$ cat src/rtl/vga_timing_pkg.sv
// Shared VGA timing constants, framebuffer geometry and the VRAM arbiter state encoding.
package vga_timing_pkg;

    localparam int VGA_H_START   = 144;
    localparam int VGA_V_START   = 35;
    localparam int VGA_H_ACTIVE  = 640;
    localparam int VGA_V_ACTIVE  = 480;
    localparam int FB_W_DEFAULT  = 160;
    localparam int FB_H_DEFAULT  = 120;
    localparam int SCALE_DEFAULT = 2;

    localparam int ADDR_W = 15;
    localparam int ROW_W  = 7;
    localparam int COL_W  = 8;

    typedef enum logic [1:0] {
        ST_IDLE = 2'd0,
        ST_DISP = 2'd1,
        ST_CPU  = 2'd2
    } arb_state_e;

    // Which requester the RAM word arriving next cycle belongs to.
    typedef enum logic {
        OWN_DISP = 1'b0,
        OWN_CPU  = 1'b1
    } owner_e;

endpackage

$ cat src/rtl/fb_addr_gen.sv
// Framebuffer row/column to linear address for a 160-pixel-wide buffer, shift-and-add only.
module fb_addr_gen
    import vga_timing_pkg::*;
(
    input  logic [ROW_W-1:0]  row_i,
    input  logic [COL_W-1:0]  col_i,
    output logic [ADDR_W-1:0] addr_o
);

    // row*160 = row*128 + row*32
    assign addr_o = (ADDR_W'(row_i) << 7) + (ADDR_W'(row_i) << 5) + ADDR_W'(col_i);

endmodule

$ cat src/rtl/vram_arbiter.sv
// Single-port VRAM arbiter: display fetch slots have absolute priority, CPU gets the gaps.
module vram_arbiter
    import vga_timing_pkg::*;
#(
    parameter int H_START    = VGA_H_START,
    parameter int V_START    = VGA_V_START,
    parameter int FB_W       = FB_W_DEFAULT,
    parameter int FB_H       = FB_H_DEFAULT,
    parameter int SCALE_LOG2 = SCALE_DEFAULT
) (
    input  logic              clk_25mhz,
    input  logic              rst,
    input  logic [9:0]        x,
    input  logic [9:0]        y,
    input  logic              cpu_req,
    input  logic              cpu_we,
    input  logic [ADDR_W-1:0] cpu_addr,
    input  logic [7:0]        cpu_wdata,
    output logic              cpu_ack,
    output logic              cpu_rvalid,
    output logic [7:0]        cpu_rdata,
    output logic [ADDR_W-1:0] mem_addr,
    output logic              mem_we,
    output logic [7:0]        mem_wdata,
    input  logic [7:0]        mem_rdata,
    output logic [7:0]        pix_out
);

    localparam int                LEAD       = 1 << SCALE_LOG2;
    localparam logic [9:0]        FETCH_X0   = 10'(H_START - LEAD);
    localparam logic [9:0]        FETCH_X1   = 10'(H_START + VGA_H_ACTIVE - LEAD);
    localparam logic [9:0]        ACT_X0     = 10'(H_START);
    localparam logic [9:0]        ACT_X1     = 10'(H_START + VGA_H_ACTIVE);
    localparam logic [9:0]        ACT_Y0     = 10'(V_START);
    localparam logic [9:0]        ACT_Y1     = 10'(V_START + VGA_V_ACTIVE);
    localparam logic [9:0]        PHASE_MASK = 10'(LEAD - 1);
    localparam logic [ADDR_W-1:0] FB_SIZE    = ADDR_W'(FB_W * FB_H);

    arb_state_e        state_q, state_d;
    owner_e            owner_q;
    logic              rd_pend_q;
    logic              oob_q;
    logic [7:0]        pend_q;
    logic [7:0]        pix_q;
    logic [7:0]        rdata_q;
    logic [7:0]        wdata_q;
    logic [ADDR_W-1:0] addr_q;

    logic [9:0]        fetch_phase, line_off, pix_phase;
    logic              in_lines, in_fetch, in_active, disp_slot, pix_load, cpu_oob;
    logic [ROW_W-1:0]  row;
    logic [COL_W-1:0]  col;
    logic [ADDR_W-1:0] disp_addr;

    assign fetch_phase = x - FETCH_X0;
    assign line_off    = y - ACT_Y0;
    assign pix_phase   = x - ACT_X0;
    assign in_lines    = (y >= ACT_Y0) && (y < ACT_Y1);
    assign in_fetch    = in_lines && (x >= FETCH_X0) && (x < FETCH_X1);
    assign in_active   = in_lines && (x >= ACT_X0) && (x < ACT_X1);
    assign disp_slot   = in_fetch && ((fetch_phase & PHASE_MASK) == '0);
    assign pix_load    = in_active && ((pix_phase & PHASE_MASK) == '0);
    assign row         = ROW_W'(line_off >> SCALE_LOG2);
    assign col         = COL_W'(fetch_phase >> SCALE_LOG2);
    assign cpu_oob     = (cpu_addr >= FB_SIZE);

    fb_addr_gen u_addr_gen (
        .row_i  (row),
        .col_i  (col),
        .addr_o (disp_addr)
    );

    always_comb begin
        state_d    = ST_IDLE;
        cpu_ack    = 1'b0;
        mem_we     = 1'b0;
        mem_addr   = addr_q;
        mem_wdata  = wdata_q;
        cpu_rvalid = 1'b0;
        cpu_rdata  = rdata_q;
        pix_out    = '0;

        // A grant in the previous cycle blocks this one so a held request is not served twice.
        if (rst)                                  state_d = ST_IDLE;
        else if (disp_slot)                       state_d = ST_DISP;
        else if (cpu_req && (state_q != ST_CPU))  state_d = ST_CPU;

        case (state_d)
            ST_DISP: mem_addr = disp_addr;
            ST_CPU: begin
                cpu_ack   = 1'b1;
                mem_addr  = cpu_addr;
                mem_wdata = cpu_wdata;
                mem_we    = cpu_we && !cpu_oob;
            end
            default: ;
        endcase

        if (rd_pend_q && (owner_q == OWN_CPU)) begin
            cpu_rvalid = 1'b1;
            cpu_rdata  = oob_q ? 8'h00 : mem_rdata;
        end

        if (in_active) pix_out = pix_load ? pend_q : pix_q;
    end

    always_ff @(posedge clk_25mhz or posedge rst) begin
        if (rst) begin
            state_q   <= ST_IDLE;
            owner_q   <= OWN_DISP;
            rd_pend_q <= 1'b0;
            oob_q     <= 1'b0;
            pend_q    <= '0;
            pix_q     <= '0;
            rdata_q   <= '0;
            wdata_q   <= '0;
            addr_q    <= '0;
        end else begin
            state_q   <= state_d;
            owner_q   <= (state_d == ST_CPU) ? OWN_CPU : OWN_DISP;
            rd_pend_q <= (state_d == ST_DISP) || ((state_d == ST_CPU) && !cpu_we);
            oob_q     <= cpu_oob;
            pix_q     <= pix_out;
            rdata_q   <= cpu_rdata;
            wdata_q   <= mem_wdata;
            addr_q    <= mem_addr;
            if (rd_pend_q && (owner_q == OWN_DISP)) pend_q <= mem_rdata;
        end
    end

endmodule

$ cat config.mk
export PLATFORM = ihp-sg13g2
export DESIGN_NAME = vram_arbiter
export DESIGN_NICKNAME = d
export VERILOG_FILES = /design/src/rtl/vga_timing_pkg.sv /design/src/rtl/fb_addr_gen.sv /design/src/rtl/vram_arbiter.sv
export SDC_FILE = /design/constraint.sdc
export NUM_CORES = 1
export LEC_CHECK = 0
export ABC_AREA = 1
export ABC_CLOCK_PERIOD_IN_PS = 3000
export BUFFER_PORTS_ARGS = -buffer_cell sg13g2_buf_2
export CAP_MARGIN = 20
export CELL_PAD_IN_SITES_DETAIL_PLACEMENT = 0
export CELL_PAD_IN_SITES_GLOBAL_PLACEMENT = 2
export CORE_ASPECT_RATIO = 0.8
export CORE_MARGIN = 25
export CORE_UTILIZATION = 32
export DETAILED_ROUTE_END_ITERATION = 6
export HOLD_SLACK_MARGIN = 0.12
export PLACE_DENSITY_LB_ADDON = 0.1
export SETUP_SLACK_MARGIN = 0.02
export SLEW_MARGIN = 20
export SYNTH_ARGS = -nofsm -noshare
export SYNTH_HDL_FRONTEND = slang
export SYNTH_SLANG_ARGS = --single-unit
export TNS_END_PERCENT = 10
$ cat constraint.sdc
create_clock -name clk_25mhz -period 3 [get_ports clk_25mhz]
set_clock_uncertainty 0.15 [all_clocks]
set_input_delay 0.6 -clock clk_25mhz [delete_from_list [all_inputs] [get_ports clk_25mhz]]
set_output_delay 0.6 -clock clk_25mhz [all_outputs]
set_load 0.02 [all_outputs]
# Word-level counts from Yosys, hierarchy flattened

Cells that the tools add are included.

Add/sub/neg operators: 5
$lt $le $gt $ge: 7
Equal/unequal tests: 3
Mux-type cells: 12
Bitwise logic cells: 1
Reductions and logical operators: 17

Operator list:

| cell                                                                                 | number |
|---|---|
| 8-bit 2-to-1 mux                                                                     | 5 |
| 10-bit < comparator, second input constant                                           | 3 |
| 15-bit one-hot mux with 2 select lines                                               | 1 |
| 10-bit by 8-bit greater-or-equal comparator with 1-bit output, second input constant | 2 |
| 10-bit logical NOT                                                                   | 2 |
| 14-bit by 12-bit adder with 15-bit output                                            | 1 |
| 15-bit by 8-bit adder with 15-bit output                                             | 1 |
| 15-bit greater-or-equal comparator, second input constant                            | 1 |
| 1-bit logical AND                                                                    | 12 |
| 10-bit by 6-bit greater-or-equal comparator with 1-bit output, second input constant | 1 |
| 10-bit by 8-bit subtractor with 10-bit output, second input constant                 | 1 |
| 9-bit by 6-bit subtractor with 9-bit output, second input constant                   | 1 |
| 2-bit 2-to-1 mux                                                                     | 3 |
| 1-bit 2-to-1 mux                                                                     | 3 |
| 2-bit by 1-bit equality test with 1-bit output, second input constant                | 1 |
| 2-bit equality test, second input constant                                           | 1 |
| 1-bit logical NOT                                                                    | 2 |
| 2-bit inequality test, second input constant                                         | 1 |
| 2-bit by 1-bit subtractor with 2-bit output, second input constant                   | 1 |
| 1-bit logical OR                                                                     | 1 |
| 1-bit inverter                                                                       | 1 |

Bits in registers: 52
Bits of input ports: 55
Output and inout bits: 42
Logic and storage cells: 54

# Depth between registers and ports, before layout

Depth after elaboration: 10
Mapped depth: 20
Gate-level depth less buffers: 20

# Cells and area by module

A second synthesis with hierarchy kept.

Cell total of the unflattened synthesis: 373
Area total of the unflattened synthesis: 5550.2 sq um

Modules (own cells, without submodules):

| module       | instances | cells each | area an instance (sq um) | seq. area each (sq um) |
|---|---|---|---|---|
| vram_arbiter | 1         | 304        | 4884.4                   | 2498.4 |
| fb_addr_gen  | 1         | 69         | 665.8                    | 0.0 |

# Least setup slack after synthesis

No wires, ideal clock.

Path kind: in2out
Start point: input port rst
End point: output port mem_addr[0]
Arrival time: 2308 ps
Data required time: 2250 ps
Slack: -58 ps
Cell stages on the path: 9
Buffers on the path: 2
Cells stage by stage: inv_1 nand3b_1 inv_1 nand2_1 buf_2 inv_2 buf_2 a22oi_1 o21ai_1

Longest elaborated chain between the ends: 3
Elaborated cells between the ends (all ways): 4
Classes of those cells: eq/ne (2); mux (2)

Ends and longest elaborated chain:

| what                                                                                         | line               | RTL |
|---|---|---|
| from (decl)                                                                                  | vram_arbiter.sv:12 | `input logic rst,` |
| 2-bit 2-to-1 mux (*)                                                                         | vram_arbiter.sv:84 | `if (rst) state_d = ST_IDLE;` |
| 2-bit equality test / 2-bit by 1-bit equality test with 1-bit output (equally long branches) | vram_arbiter.sv:88 | `case (state_d)` |
| 15-bit one-hot mux with 2 select lines (*)                                                   | vram_arbiter.sv:88 |  |
| to (decl)                                                                                    | vram_arbiter.sv:22 | `output logic [ADDR_W-1:0] mem_addr,` |

Mark *: on every way between the ends. The rest lies on a longest branch, timed or not.

# Final worst setup path

Start point: input port y[1]
End point: output port mem_addr[14]

Longest elaborated chain between the ends: 9
Elaborated cells between the ends (all ways): 14
Classes of those cells: add/sub (3); order compare (2); eq/ne (2); mux (3); reduce/logical (4)

Ends and longest elaborated chain:

| what                                                                              | line               | RTL |
|---|---|---|
| from (decl)                                                                       | vram_arbiter.sv:14 | `input logic [9:0] y,` |
| branches (longest 8 deep; another with 14-bit by 12-bit adder with 15-bit output) | -                  |  |
| 15-bit one-hot mux with 2 select lines (*)                                        | vram_arbiter.sv:88 |  |

Every way passes the cells marked *.

==> run metrics <==
Reg-to-Reg End addr_q[9]; final worst path period share between 90 and 100%; dpl hpwl approximately 10 mm; Overflow after GRT 0; Root Buffer Master buf_4; max-slew violations 0; Setup TNS 0 ns; Cells after Synth around 330; Layout area overhead 32.9%; # IOs a little under 100; reg2reg setup slack ~1.8 ns; Via density 5.20; static leakage between 500 and 600 nW; Die Span Y 161 um; max incr delay on CP approximately 0.17 ns; Reg-to-Reg Start owner_q; Metal2 Use GR roughly an eighth; Mapped Area around 5000 sq um; crit path cell chain buf_16, nand2_2, nand3_1, o21ai_1, inv_2, nor2_2, nand2b_2, buf_1, xor2_1, nor2_2, inv_1, o21ai_1, nor2_1, inv_2, nand2_1, nor2_2, nand2_2, nand2_2, nand2_2, o21ai_1, buf_2; top cells by count, synth nand2_1, dfrbpq_1, inv_1, o21ai_1, nor2_1; Metal3 wire len 6.00 mm; vias between 2,000 and 3,000; buffer depth of the longest clock path 2; Power Dens Cells around 270 nW/um^2; fraction of layout cells with a size suffix above 1 between 30 and 40%; Hold WS 0.144 ns; delay-heaviest family, CP simple AND/OR/NAND/NOR gates; ant diodes 0; crit path buf inv count 6; initial core utilization 32.7%; grt Metal4 use 0%; largest net degree at the start of global routing 9; clk sinks 51; Syn. warnings 1; outcome complete, no violations; Max Fanout on Critical Path 3; Port-buffer cells 96; Avg Cell Area, Syn 15.2 sq um; antenna violations before repair 0; # nets final 540; final core utilization a little over two fifths; DIE WIDTH 189 um; first-pass GRT wire length around 18 mm; Routed Metal4 length approximately 87 um; Hold Path End pend_q[0]; Slew HR approximately nine tenths; HP Start pend_q[0]; number of iterations in the first detailed-routing pass 4; Netlist cell types 24; Tot GR Track Use under 10%; VDD IR-drop max slightly below 6 mV; fmax ~330 MHz; Hold Crit Class reg -> reg; WHS Path Cells 2; Final Instance Area about 6600 sq um; DRC Markers 0; TritonCTS clock tree built; maximum capacitance violations 0; vias in the first global route between 2,000 and 3,000; Synth area leader dfrbpq_1; H-tree depth 3; pins over their fanout limit 0; critical path type in -> out; syn_nets 380; CP required 2.25 ns; die area 30,500 sq um; most frequent cell after synthesis nand2_1; post-synthesis sequential area ratio between 50% and 60%; ANT nets after route 0; Slew @ Worst Pin 0.233 ns; RSZ-0062 raised after global routing true; DP Cell Count about 460; Critical Path Most Common Cell nand2_2; insertion delay to the later sink of the worst-skew pair around 0.23 ns; crit end category output pin; final worst path period need around 3 ns; 1st-iter DRT viols between 80 and 90; R2R depth 10; # setup viols final 0; non-filler cells, final just under 500; Rows 29; Metal3 usage around a tenth; Synth top area share 50.4%; ranking of synthesized cells by area dfrbpq_1, nand2_1, o21ai_1; placed instance area 6190 sq um; GR peak layer Metal2; Post-Route WL between 10 and 15 mm; WP data arrival ~2.3 ns; Metal2 WL approximately 6 mm; crit path max-delay cell type o21ai_1; num tapcells 0; Synth Flop Type dfrbpq_1; core box area about 15,000 sq um; Placer Congestion roughly 0.53; CTS Buf Count 9; WL/cell between 20 and 25 um; register clock-pin slew on the reported worst setup and hold paths approximately 0.050 ns; crit path launch type input pin; Yosys reg bits 51; Hold Fails Final Rpt 0
cell families after synthesis:
logic type | synth area share, %
AO/OA/AOI/OAI | 11.7
AND/OR/NAND/NOR | 25.0
buffers and inverters | 5.31
XOR/XNOR | 3.81
multiplexers | 3.66
flip-flops | 50.4
registers in the layout (all words and copies together), names as in the netlist:
name and flops:
addr_q 15, pend_q 8, pix_q 8, rdata_q 8, wdata_q 8, oob_q 1
owner_q 1, rd_pend_q 1, state_q 1
worst min-delay path, cell delays in order (launching register included):
cell and delay, ns:
dfrbpq_1 0.19, nand2_1 0.04, o21ai_1 0.04
cell type report:
cell class | count | area [sq um]
Multi-Input combinational cell | 230 | 2260
Fill cell | 966 | 8570
Inverter | 38 | 221
Clock inverter | 5 | 27.2
Sequential cell | 51 | 2500
Timing Repair Buffer | 155 | 1440
Clock buffer | 9 | 131
worst max path at each step:
stage | slack [ns] | cells after the start | end | from
4_1_cts | 0.02 | 21 | mem_addr[14] | y[2]
2_1_floorplan | 0.24 | 14 | mem_addr[14] | y[0]
6_report | 0.004 | 21 | mem_addr[14] | y[1]
3_5_place_dp | -0.02 | 19 | mem_addr[14] | x[4]
5_1_grt | -0.20 | 21 | mem_addr[14] | y[1]
3_3_place_gp | 0.03 | 21 | mem_addr[14] | y[2]
power by group:
group / switching, mW / internal (mW)
logic: 0.228 / 0.182
registers: 0.0247 / 1.07
clock network: 0.146 / 0.116
per-layer routing:
layer	part of all wire [%]	vias to the layer above
Metal1	-	1431
Metal2	49	1092
Metal3	50	16
Metal4	0.73	0
Metal5	0	-
metrics by stage:
| step | power, mW | worst slack (ns) |
|---|---|---|
| CTS | 1.77 | 0.0213 |
| finish | 1.77 | 0.00417 |
| detailed placement | 1.51 | -0.0215 |
| global route | 1.86 | -0.196 |
| floorplan | 1.33 | 0.239 |
| global placement | 1.50 | 0.0315 |
cells in the final DEF, fill, tap and decap left out:
cell and instances:
buf_1 51, nand2_2 19, xor2_1 7, dfrbpq_1 51
nand2b_2 2, nand3b_1 3, o21ai_1 22, nor2_1 17
nand4_1 3, inv_4 1, buf_8 5, buf_4 13
a21oi_2 3, buf_2 94, buf_16 1, inv_1 37
a22oi_1 14, a21o_1 6, nand2b_1 11, inv_2 5
nand3_1 17, mux2_1 10, nor3_1 10, nor2b_1 2
nor2_2 7, nor2b_2 2, nand2_1 55, a21oi_1 14
xnor2_1 6
repair_timing:
action | 4_1_cts | 5_1_grt
resized for setup | 1 | 24
hold buffers | 0 | 0
setup buffers | 2 | 8
endpoints found under the setup margin | 2 | 23
pin swaps | 2 | 11
cloned | 0 | 0
No activity file was read; power rests on OpenSTA's default activity.
